## config.mk

```make
export PLATFORM = ihp-sg13g2
export DESIGN_NAME = cpu_stack_flat
export DESIGN_NICKNAME = d
export VERILOG_FILES = /design/src/rtl/cpu_stack_if.sv /design/src/rtl/cpu_stack.sv /design/src/flat_wrapper.sv
export SDC_FILE = /design/constraint.sdc
export NUM_CORES = 1
export LEC_CHECK = 0
export BUFFER_PORTS_ARGS = -buffer_cell sg13g2_buf_4
export CAP_MARGIN = 40
export CORE_UTILIZATION = 50
export DETAILED_ROUTE_END_ITERATION = 8
export GPL_ROUTABILITY_DRIVEN = 0
export GPL_TIMING_DRIVEN = 0
export PLACE_DENSITY = 0.75
export SLEW_MARGIN = 20
export SYNTH_ARGS = -nofsm -noshare
export SYNTH_HDL_FRONTEND = slang
export SYNTH_SLANG_ARGS = --single-unit
```

## constraint.sdc

```tcl
create_clock -name clk -period 1.65 [get_ports clk]
set_input_delay 0.165 -clock clk [delete_from_list [all_inputs] [get_ports clk]]
set_output_delay 0.165 -clock clk [all_outputs]
set_load 0.03 [all_outputs]
```

## src/rtl/cpu_stack_if.sv

```systemverilog
// Request/response bundle for cpu_stack: the control unit drives requests as master,
// the stack answers as slave.
interface cpu_stack_if #(
  parameter int DATA_W = 16,
  parameter int DEPTH  = 16
) ();
  localparam int PTR_W = $clog2(DEPTH + 1);

  logic              push;
  logic              pop;
  logic              peek;
  logic [DATA_W-1:0] push_data;
  logic              err_clr;
  logic [DATA_W-1:0] pop_out;
  logic              push_done;
  logic              pop_done;
  logic [PTR_W-1:0]  sp;
  logic              full;
  logic              empty;
  logic              overflow;
  logic              underflow;

  modport master (
    output push, pop, peek, push_data, err_clr,
    input  pop_out, push_done, pop_done, sp, full, empty, overflow, underflow
  );

  modport slave (
    input  push, pop, peek, push_data, err_clr,
    output pop_out, push_done, pop_done, sp, full, empty, overflow, underflow
  );
endinterface

```

## src/rtl/cpu_stack.sv

```systemverilog
// Parametrised LIFO stack with push/pop/exchange, sticky overflow/underflow flags.
// Optional top-of-stack peek is enabled by defining CPU_STACK_PEEK_EN.
module cpu_stack #(
  parameter int DATA_W = 16,
  parameter int DEPTH  = 16
) (
  input  logic        clk,
  input  logic        rst_b,
  cpu_stack_if.slave  bus
);
  localparam int PTR_W = $clog2(DEPTH + 1);
  localparam int AW    = $clog2(DEPTH);

  typedef enum logic [2:0] {
    OP_NONE,
    OP_PUSH,
    OP_POP,
    OP_XCHG,
    OP_PEEK
  } op_e;

  logic [DATA_W-1:0] mem [DEPTH];

  logic [PTR_W-1:0]  sp_q, sp_d;
  logic [DATA_W-1:0] pop_out_q, pop_out_d;
  logic              push_done_q, push_done_d;
  logic              pop_done_q, pop_done_d;
  logic              overflow_q, overflow_d;
  logic              underflow_q, underflow_d;

  op_e               op;
  logic              full, empty;
  logic              ovf_ev, unf_ev;
  logic              mem_we;
  logic [AW-1:0]     mem_wa;
  logic [AW-1:0]     top_idx;

  assign full    = (sp_q == PTR_W'(DEPTH));
  assign empty   = (sp_q == '0);
  assign top_idx = AW'(sp_q - PTR_W'(1));

  // Request priority: push+pop pair, then single push or pop, then peek.
  always_comb begin
    op = OP_NONE;
    if (bus.push && bus.pop) op = OP_XCHG;
    else if (bus.push)       op = OP_PUSH;
    else if (bus.pop)        op = OP_POP;
`ifdef CPU_STACK_PEEK_EN
    else if (bus.peek)       op = OP_PEEK;
`endif
  end

`ifndef CPU_STACK_PEEK_EN
  logic unused_peek;
  assign unused_peek = bus.peek;
`endif

  always_comb begin
    // NOTE: every output of this block gets a default first so no path infers a latch.
    sp_d        = sp_q;
    pop_out_d   = pop_out_q;
    push_done_d = 1'b0;
    pop_done_d  = 1'b0;
    ovf_ev      = 1'b0;
    unf_ev      = 1'b0;
    mem_we      = 1'b0;
    mem_wa      = top_idx;
    unique case (op)
      OP_PUSH: begin
        if (full) begin
          ovf_ev = 1'b1;
        end else begin
          mem_we      = 1'b1;
          mem_wa      = AW'(sp_q);
          sp_d        = sp_q + PTR_W'(1);
          push_done_d = 1'b1;
        end
      end
      OP_POP: begin
        if (empty) begin
          unf_ev = 1'b1;
        end else begin
          pop_out_d  = mem[top_idx];
          sp_d       = sp_q - PTR_W'(1);
          pop_done_d = 1'b1;
        end
      end
      OP_XCHG: begin
        // Empty exchange passes the pushed word straight through without storing it.
        push_done_d = 1'b1;
        pop_done_d  = 1'b1;
        if (empty) begin
          pop_out_d = bus.push_data;
        end else begin
          pop_out_d = mem[top_idx];
          mem_we    = 1'b1;
        end
      end
`ifdef CPU_STACK_PEEK_EN
      OP_PEEK: begin
        if (empty) begin
          unf_ev = 1'b1;
        end else begin
          pop_out_d  = mem[top_idx];
          pop_done_d = 1'b1;
        end
      end
`endif
      default: ;
    endcase
    // A same-cycle error event beats err_clr.
    overflow_d  = ovf_ev | (overflow_q  & ~bus.err_clr);
    underflow_d = unf_ev | (underflow_q & ~bus.err_clr);
  end

  // NOTE: sequential state uses non-blocking assignments only.
  always_ff @(posedge clk or negedge rst_b) begin
    if (!rst_b) begin
      sp_q        <= '0;
      pop_out_q   <= '0;
      push_done_q <= 1'b0;
      pop_done_q  <= 1'b0;
      overflow_q  <= 1'b0;
      underflow_q <= 1'b0;
    end else begin
      sp_q        <= sp_d;
      pop_out_q   <= pop_out_d;
      push_done_q <= push_done_d;
      pop_done_q  <= pop_done_d;
      overflow_q  <= overflow_d;
      underflow_q <= underflow_d;
    end
  end

  // NOTE: the storage array has no reset; entries above sp are never read.
  always_ff @(posedge clk) begin
    if (mem_we) mem[mem_wa] <= bus.push_data;
  end

  assign bus.sp        = sp_q;
  assign bus.pop_out   = pop_out_q;
  assign bus.push_done = push_done_q;
  assign bus.pop_done  = pop_done_q;
  assign bus.overflow  = overflow_q;
  assign bus.underflow = underflow_q;
  assign bus.full      = full;
  assign bus.empty     = empty;
endmodule

```

## src/flat_wrapper.sv

```systemverilog
// flat-port wrapper written by rule: the top's interface ports become plain ports
module cpu_stack_flat 
#(
  parameter int DATA_W = 16,
  parameter int DEPTH  = 16
)
  (clk, rst_b, bus_push, bus_pop, bus_peek, bus_push_data, bus_err_clr, bus_pop_out, bus_push_done, bus_pop_done, bus_sp, bus_full, bus_empty, bus_overflow, bus_underflow);
  cpu_stack_if #(.DATA_W(DATA_W), .DEPTH(DEPTH)) bus_i ();
  input  logic clk;
  input  logic rst_b;
  input wire logic [$bits(bus_i.push)-1:0] bus_push;
  input wire logic [$bits(bus_i.pop)-1:0] bus_pop;
  input wire logic [$bits(bus_i.peek)-1:0] bus_peek;
  input wire logic [$bits(bus_i.push_data)-1:0] bus_push_data;
  input wire logic [$bits(bus_i.err_clr)-1:0] bus_err_clr;
  output wire logic [$bits(bus_i.pop_out)-1:0] bus_pop_out;
  output wire logic [$bits(bus_i.push_done)-1:0] bus_push_done;
  output wire logic [$bits(bus_i.pop_done)-1:0] bus_pop_done;
  output wire logic [$bits(bus_i.sp)-1:0] bus_sp;
  output wire logic [$bits(bus_i.full)-1:0] bus_full;
  output wire logic [$bits(bus_i.empty)-1:0] bus_empty;
  output wire logic [$bits(bus_i.overflow)-1:0] bus_overflow;
  output wire logic [$bits(bus_i.underflow)-1:0] bus_underflow;
  assign bus_i.push = bus_push;
  assign bus_i.pop = bus_pop;
  assign bus_i.peek = bus_peek;
  assign bus_i.push_data = bus_push_data;
  assign bus_i.err_clr = bus_err_clr;
  assign bus_pop_out = bus_i.pop_out;
  assign bus_push_done = bus_i.push_done;
  assign bus_pop_done = bus_i.pop_done;
  assign bus_sp = bus_i.sp;
  assign bus_full = bus_i.full;
  assign bus_empty = bus_i.empty;
  assign bus_overflow = bus_i.overflow;
  assign bus_underflow = bus_i.underflow;
  cpu_stack #(.DATA_W(DATA_W), .DEPTH(DEPTH)) u_core (.clk(clk), .rst_b(rst_b), .bus(bus_i));
endmodule
```

After elaboration in Yosys (flattened, before gate mapping)
Memory sizes are Yosys's and may differ from the RTL's.
Index checks and enable logic that the tools add are counted.
- $add $sub $neg: 2
- mux-type cells: 22
- bitwise operators: 5
- equal/unequal tests: 6
- reductions and logical operators: 6
- operator list (cell ; count):
    16-bit 2-to-1 mux ; 2
    16-bit case mux with 2 select lines ; 1
    5-bit 2-to-1 mux ; 2
    5-bit case mux with 2 select lines ; 1
    1-bit 2-to-1 mux ; 8
    4-bit 2-to-1 mux ; 2
    3-bit by 2-bit equality test with 1-bit output (second input constant) ; 2
    3-bit 2-to-1 mux ; 2
    1-bit case mux with 2 select lines ; 3
    5-bit by 1-bit adder with 5-bit output (second input constant) ; 1
    5-bit equality test (second input constant) ; 1
    5-bit logical NOT ; 1
    5-bit by 1-bit subtractor with 5-bit output (second input constant) ; 1
    2-bit != test (second input constant) ; 2
    2-bit nonzero test ; 2
    3-bit by 1-bit equality test with 1-bit output (second input constant) ; 1
    3-bit AND reduction ; 1
    1-bit bitwise AND ; 2
    2-bit 2-to-1 mux ; 1
    1-bit OR ; 2
    2-bit AND reduction ; 1
    1-bit logical AND ; 1
    1-bit NOT ; 1
- input bits: 22
- output and inout bits: 27
- bits in writable memories: 256
- flip-flop bits (word level): 25
- memories: 1
- memory list (name ; words ; width ; rd ports ; clocked after memory_dff ; wr ports ; RTL line ; RTL):
    u_core.mem ; 16 ; 16 ; 1 ; 0 ; 1 ; cpu_stack.sv:22 ; logic [DATA_W-1:0] mem [DEPTH];

Logic depth before layout (Yosys ltp)
- word-level depth: 7
- gate-level depth with buffers: 11
- mapped depth without buffers: 6

Worst setup path before layout
No wires, ideal clock.
- path type: register -> register
- from: register u_core.sp_q[0] (netlist: u_core.bus.sp[0])
- to: register u_core.pop_out_q[10] (netlist: u_core.bus.pop_out[10])
- cell stages (with the launch flop): 11
- buffers on the path: 4
- library setup time: 132 ps
- arrival time: 1313 ps
- data required time: 1518 ps
- path slack: 205 ps
- path through: dfrbpq_1 -> buf_8 -> or3_1 -> buf_4 -> xnor2_1 -> buf_4 -> buf_8 -> mux4_1 -> or2_1 -> o21ai_1 -> a22oi_1
- cells in the longest elaborated chain, start to end: 4
- elaborated cells on any way between the ends: 8
- those cells by class: add/sub (1); eq/ne (1); mux (3); reduce/logical (2); memory (1)
- RTL lines (item ; RTL line ; RTL):
    from (decl) ; cpu_stack.sv:24 ; logic [PTR_W-1:0] sp_q, sp_d;
    from (signal assigned) ; cpu_stack.sv:126 ; sp_q <= sp_d;
    5-bit by 1-bit subtractor with 5-bit output ; cpu_stack.sv:40 ; assign top_idx = AW'(sp_q - PTR_W'(1));
    memory read 16 x 16 bit ; - ;
    16-bit 2-to-1 mux, on equally long branches ; cpu_stack.sv:92, cpu_stack.sv:80 ;
    16-bit case mux with 2 select lines ; cpu_stack.sv:68 ; unique case (op)
    to (signal assigned) ; cpu_stack.sv:127 ; pop_out_q <= pop_out_d;
    to (decl) ; cpu_stack.sv:25 ; logic [DATA_W-1:0] pop_out_q, pop_out_d;
Parallel ways exist; a longest one is shown, timed or not. The select of a mux whose other input is x is not followed.
A chain may end at the register's enable or synchronous reset.

Worst setup path after layout
- from: register u_core.sp_q[2] (netlist: u_core.bus.sp[2])
- to: register u_core.pop_out_q[15] (netlist: u_core.bus.pop_out[15])
The elaborated chain is that of the path after synthesis.

==> run summary <==
Hold_buf cts: 0
Sum Neg Setup Slack: -0.0266 ns
Clock-pin slew of the registers on the worst-case setup and hold paths: 0.03 ns
Wl on Metal2: 26700 um
Overflow after GRT: 0
Synth Flop Type: dfrbpq_1
1st-pass router iterations: 5
Rel. slew slack: 81.9%
Initial Utilization: 50.6%
TritonCTS buffer count: 45
Wire per inst: 37.3 um
Unrepaired setup endpoints after global routing: yes
Detail Route Antenna Nets: 0
Insertion delay to the later sink of the worst-skew pair: 0.31 ns
Syn Area/Cell: 25.4 um^2
Clock sink count: 281
N_diodes: 0
Clock buffer depth: 3
Num ports: 49
Dpl cell area: 27400 um^2
Htree depth: 3
# port buffers: 29
Fin crit period: 1.68 ns
Max Slew Vio Count: 0
Warnings, synthesis: 1
DR vias: 9030
Reg-to-reg slack, setup: -0.03 ns
Antenna violations before repair: 0
Synth-to-layout area growth: 24.7%
Final setup vio count: 1
Pwr Total: 31100 uW
Peak VDD IR: 0.0177 V
Final WL: 52900 um
Post-Synthesis Cell Area: 24600 um^2
DR WL Metal3: 23600 um
Std-Cell Rows: 58
Pwr dens: 1020 nW/um^2
Share of cells above drive strength 1: 15.7%
Post-route cell area: 30600 um^2
Fin nets: 1435
Most frequent cells in the layout: dfrbpq_1, mux2_1, tiehi
Fin. Hold Viols: 0
Hold Crit Class: input port to flop
DR vias/cell: 6.37
Arr. time, crit path: 1.84 ns
Crit end category: flop
#FFs+latches synth: 281
Hpwl dp: 38500 um
Max-fanout violation count: 0
Vias in the first global route: 9262
Max-cap violations: 0
Hold_ws: 0.0637 ns
Worst Path Buf+Inv: 4
Tightest Pin Transition: 0.455 ns
Register area share after synthesis: 56.1%
Leakage power: 1.39 uW
Full die area: 65800 um^2
CTS tree: done
Post-synth cell types: 38
Fin util: 63.1%
Cell count after synthesis: 968
First-pass GRT wire length: 76000 um
N_taps: 0
Fin crit share: 102%
Status: complete, but fails checks
Crit path max-delay family: buffers and inverters
Die Wd: 257 um
Largest net degree at the start of global routing: 9
Worst path cell trace: buf_8 -> or3_1 -> buf_8 -> xnor2_1 -> buf_8 -> buf_16 -> mux4_1 -> or2_1 -> o21ai_1 -> a22oi_1
WP data required: 1.82 ns
Worst-path maximum fanout: 5
Kind of critical path: flop to flop
Largest stage delay, worst path: 0.23 ns
Fmax: 596 MHz
Slowest CP cell: mux4_1
Layout Skew: 0.00699 ns
Failing checks: setup timing
Root Buffer: buf_8
Initial DRC Count: 635
Top Layer Used: Metal4
All-Layer GR Usage: 10.5%
CP Launch Type: flop
Metal4 routed WL: 2630 um
Final WS setup: -0.0266 ns
Most common cell on crit path: buf_8
Drc violations: 0
Core Area: 48500 um^2
Die H: 257 um
Most common cell after layout, fill and taps aside: dfrbpq_1
==> synthesized netlist by cell type (all sizes together), types with 5 or more instances <==
library cell / number / area (um^2)
xnor2: 6 / 87.1
buf: 110 / 1370
dfrbpq: 281 / 13800
inv: 22 / 122
mux4: 58 / 2210
nand3: 9 / 81.6
and3: 5 / 63.5
a22oi: 27 / 293
a221oi: 7 / 102
nor2b: 5 / 49.0
nor2: 22 / 178
nand2b: 20 / 187
nor3: 6 / 61.7
a21oi: 21 / 191
o21ai: 45 / 408
and2: 9 / 81.6
a21o: 6 / 78.0
or2: 14 / 127
nand2: 16 / 120
mux2: 266 / 4830
==> flip-flops by register name, indices dropped and copies added (netlist names) <==
signal                count
u_core.bus.overflow       1
u_core.bus.pop_done       1
u_core.bus.pop_out       16
u_core.bus.push_done      1
u_core.bus.sp             5
u_core.bus.underflow      1
u_core.mem              256
==> metrics by stage <==
stage / setup slack (ns) / cells
after floorplan: 0.205 / 1223
after global placement: -0.0558 / 1252
after detailed placement: -0.993 / 1325
after CTS: 0.00101 / 1398
after global routing: -0.0486 / 1417
final: -0.0266 / 1417
==> path summary, 6_finish.rpt <==
| kind | end | start | cells past startpoint |
|---|---|---|---|
| max | u_core.bus.pop_out[15]$_DFFE_PN0P_ | u_core.bus.sp[2]$_DFFE_PN0P_ | 10 |
| min | u_core.bus.overflow$_DFF_PN0_ | bus_err_clr | 3 |
| max reg2reg | u_core.bus.pop_out[15]$_DFFE_PN0P_ | u_core.bus.sp[2]$_DFFE_PN0P_ | 10 |
| min reg2reg | u_core.bus.overflow$_DFF_PN0_ | u_core.bus.overflow$_DFF_PN0_ | 2 |
| max in group asynchronous | u_core.bus.pop_done$_DFF_PN0_ | rst_b | 4 |
| min in group asynchronous | u_core.bus.pop_out[12]$_DFFE_PN0P_ | rst_b | 2 |
==> final cells by class <==
| cell class | count | area [um^2] |
|---|---|---|
| plain buffers | 109 | 1550 |
| clock buffers | 50 | 2070 |
| clock inverters | 1 | 5.44 |
| fillers | 2159 | 17900 |
| inverters | 22 | 123 |
| multi-input cells | 554 | 9320 |
| flip-flops and latches | 281 | 13800 |
| tie cells | 256 | 1860 |
| repair buffers | 144 | 1910 |
==> cell families after synthesis <==
group / count (synthesis) / share of synthesized area [%]
buffers and inverters: 132 / 6.06
other: 1 / 0.0296
XOR/XNOR: 7 / 0.414
flip-flops: 281 / 56.1
AO/OA/AOI/OAI: 106 / 4.36
multiplexers: 324 / 28.7
AND/OR/NAND/NOR: 117 / 4.39
==> power breakdown <==
| part | internal, uW | total (uW) | switching, uW |
|---|---|---|---|
| sequential | 13600 | 14700 | 1110 |
| combinational | 5960 | 10300 | 4330 |
| clock | 4000 | 6040 | 2050 |
| total | 23600 | 31100 | 7490 |
==> what timing repair did <==
item	in CTS	in global routing
pin swaps	9	15
resized for setup	120	34
endpoints found under the setup margin	245	132
setup buffers	22	20
==> worst reg2reg max path: stages, from the launching register on <==
cell and delay [ns]:
dfrbpq_2 0.19, buf_8 0.08, or3_1 0.16, buf_8 0.09, xnor2_1 0.19, buf_8 0.15
buf_16 0.08, mux4_1 0.23, or2_1 0.13, o21ai_1 0.13, a22oi_1 0.12
==> per-layer routing <==
| metal | vias to the layer above | track usage (%) |
|---|---|---|
| Metal5 | - | 0 |
| Metal3 | 304 | 16.9 |
| Metal1 | 4431 | - |
| Metal2 | 4295 | 25.5 |
| Metal4 | 0 | 0.355 |
(Power assumes the default switching activity.)
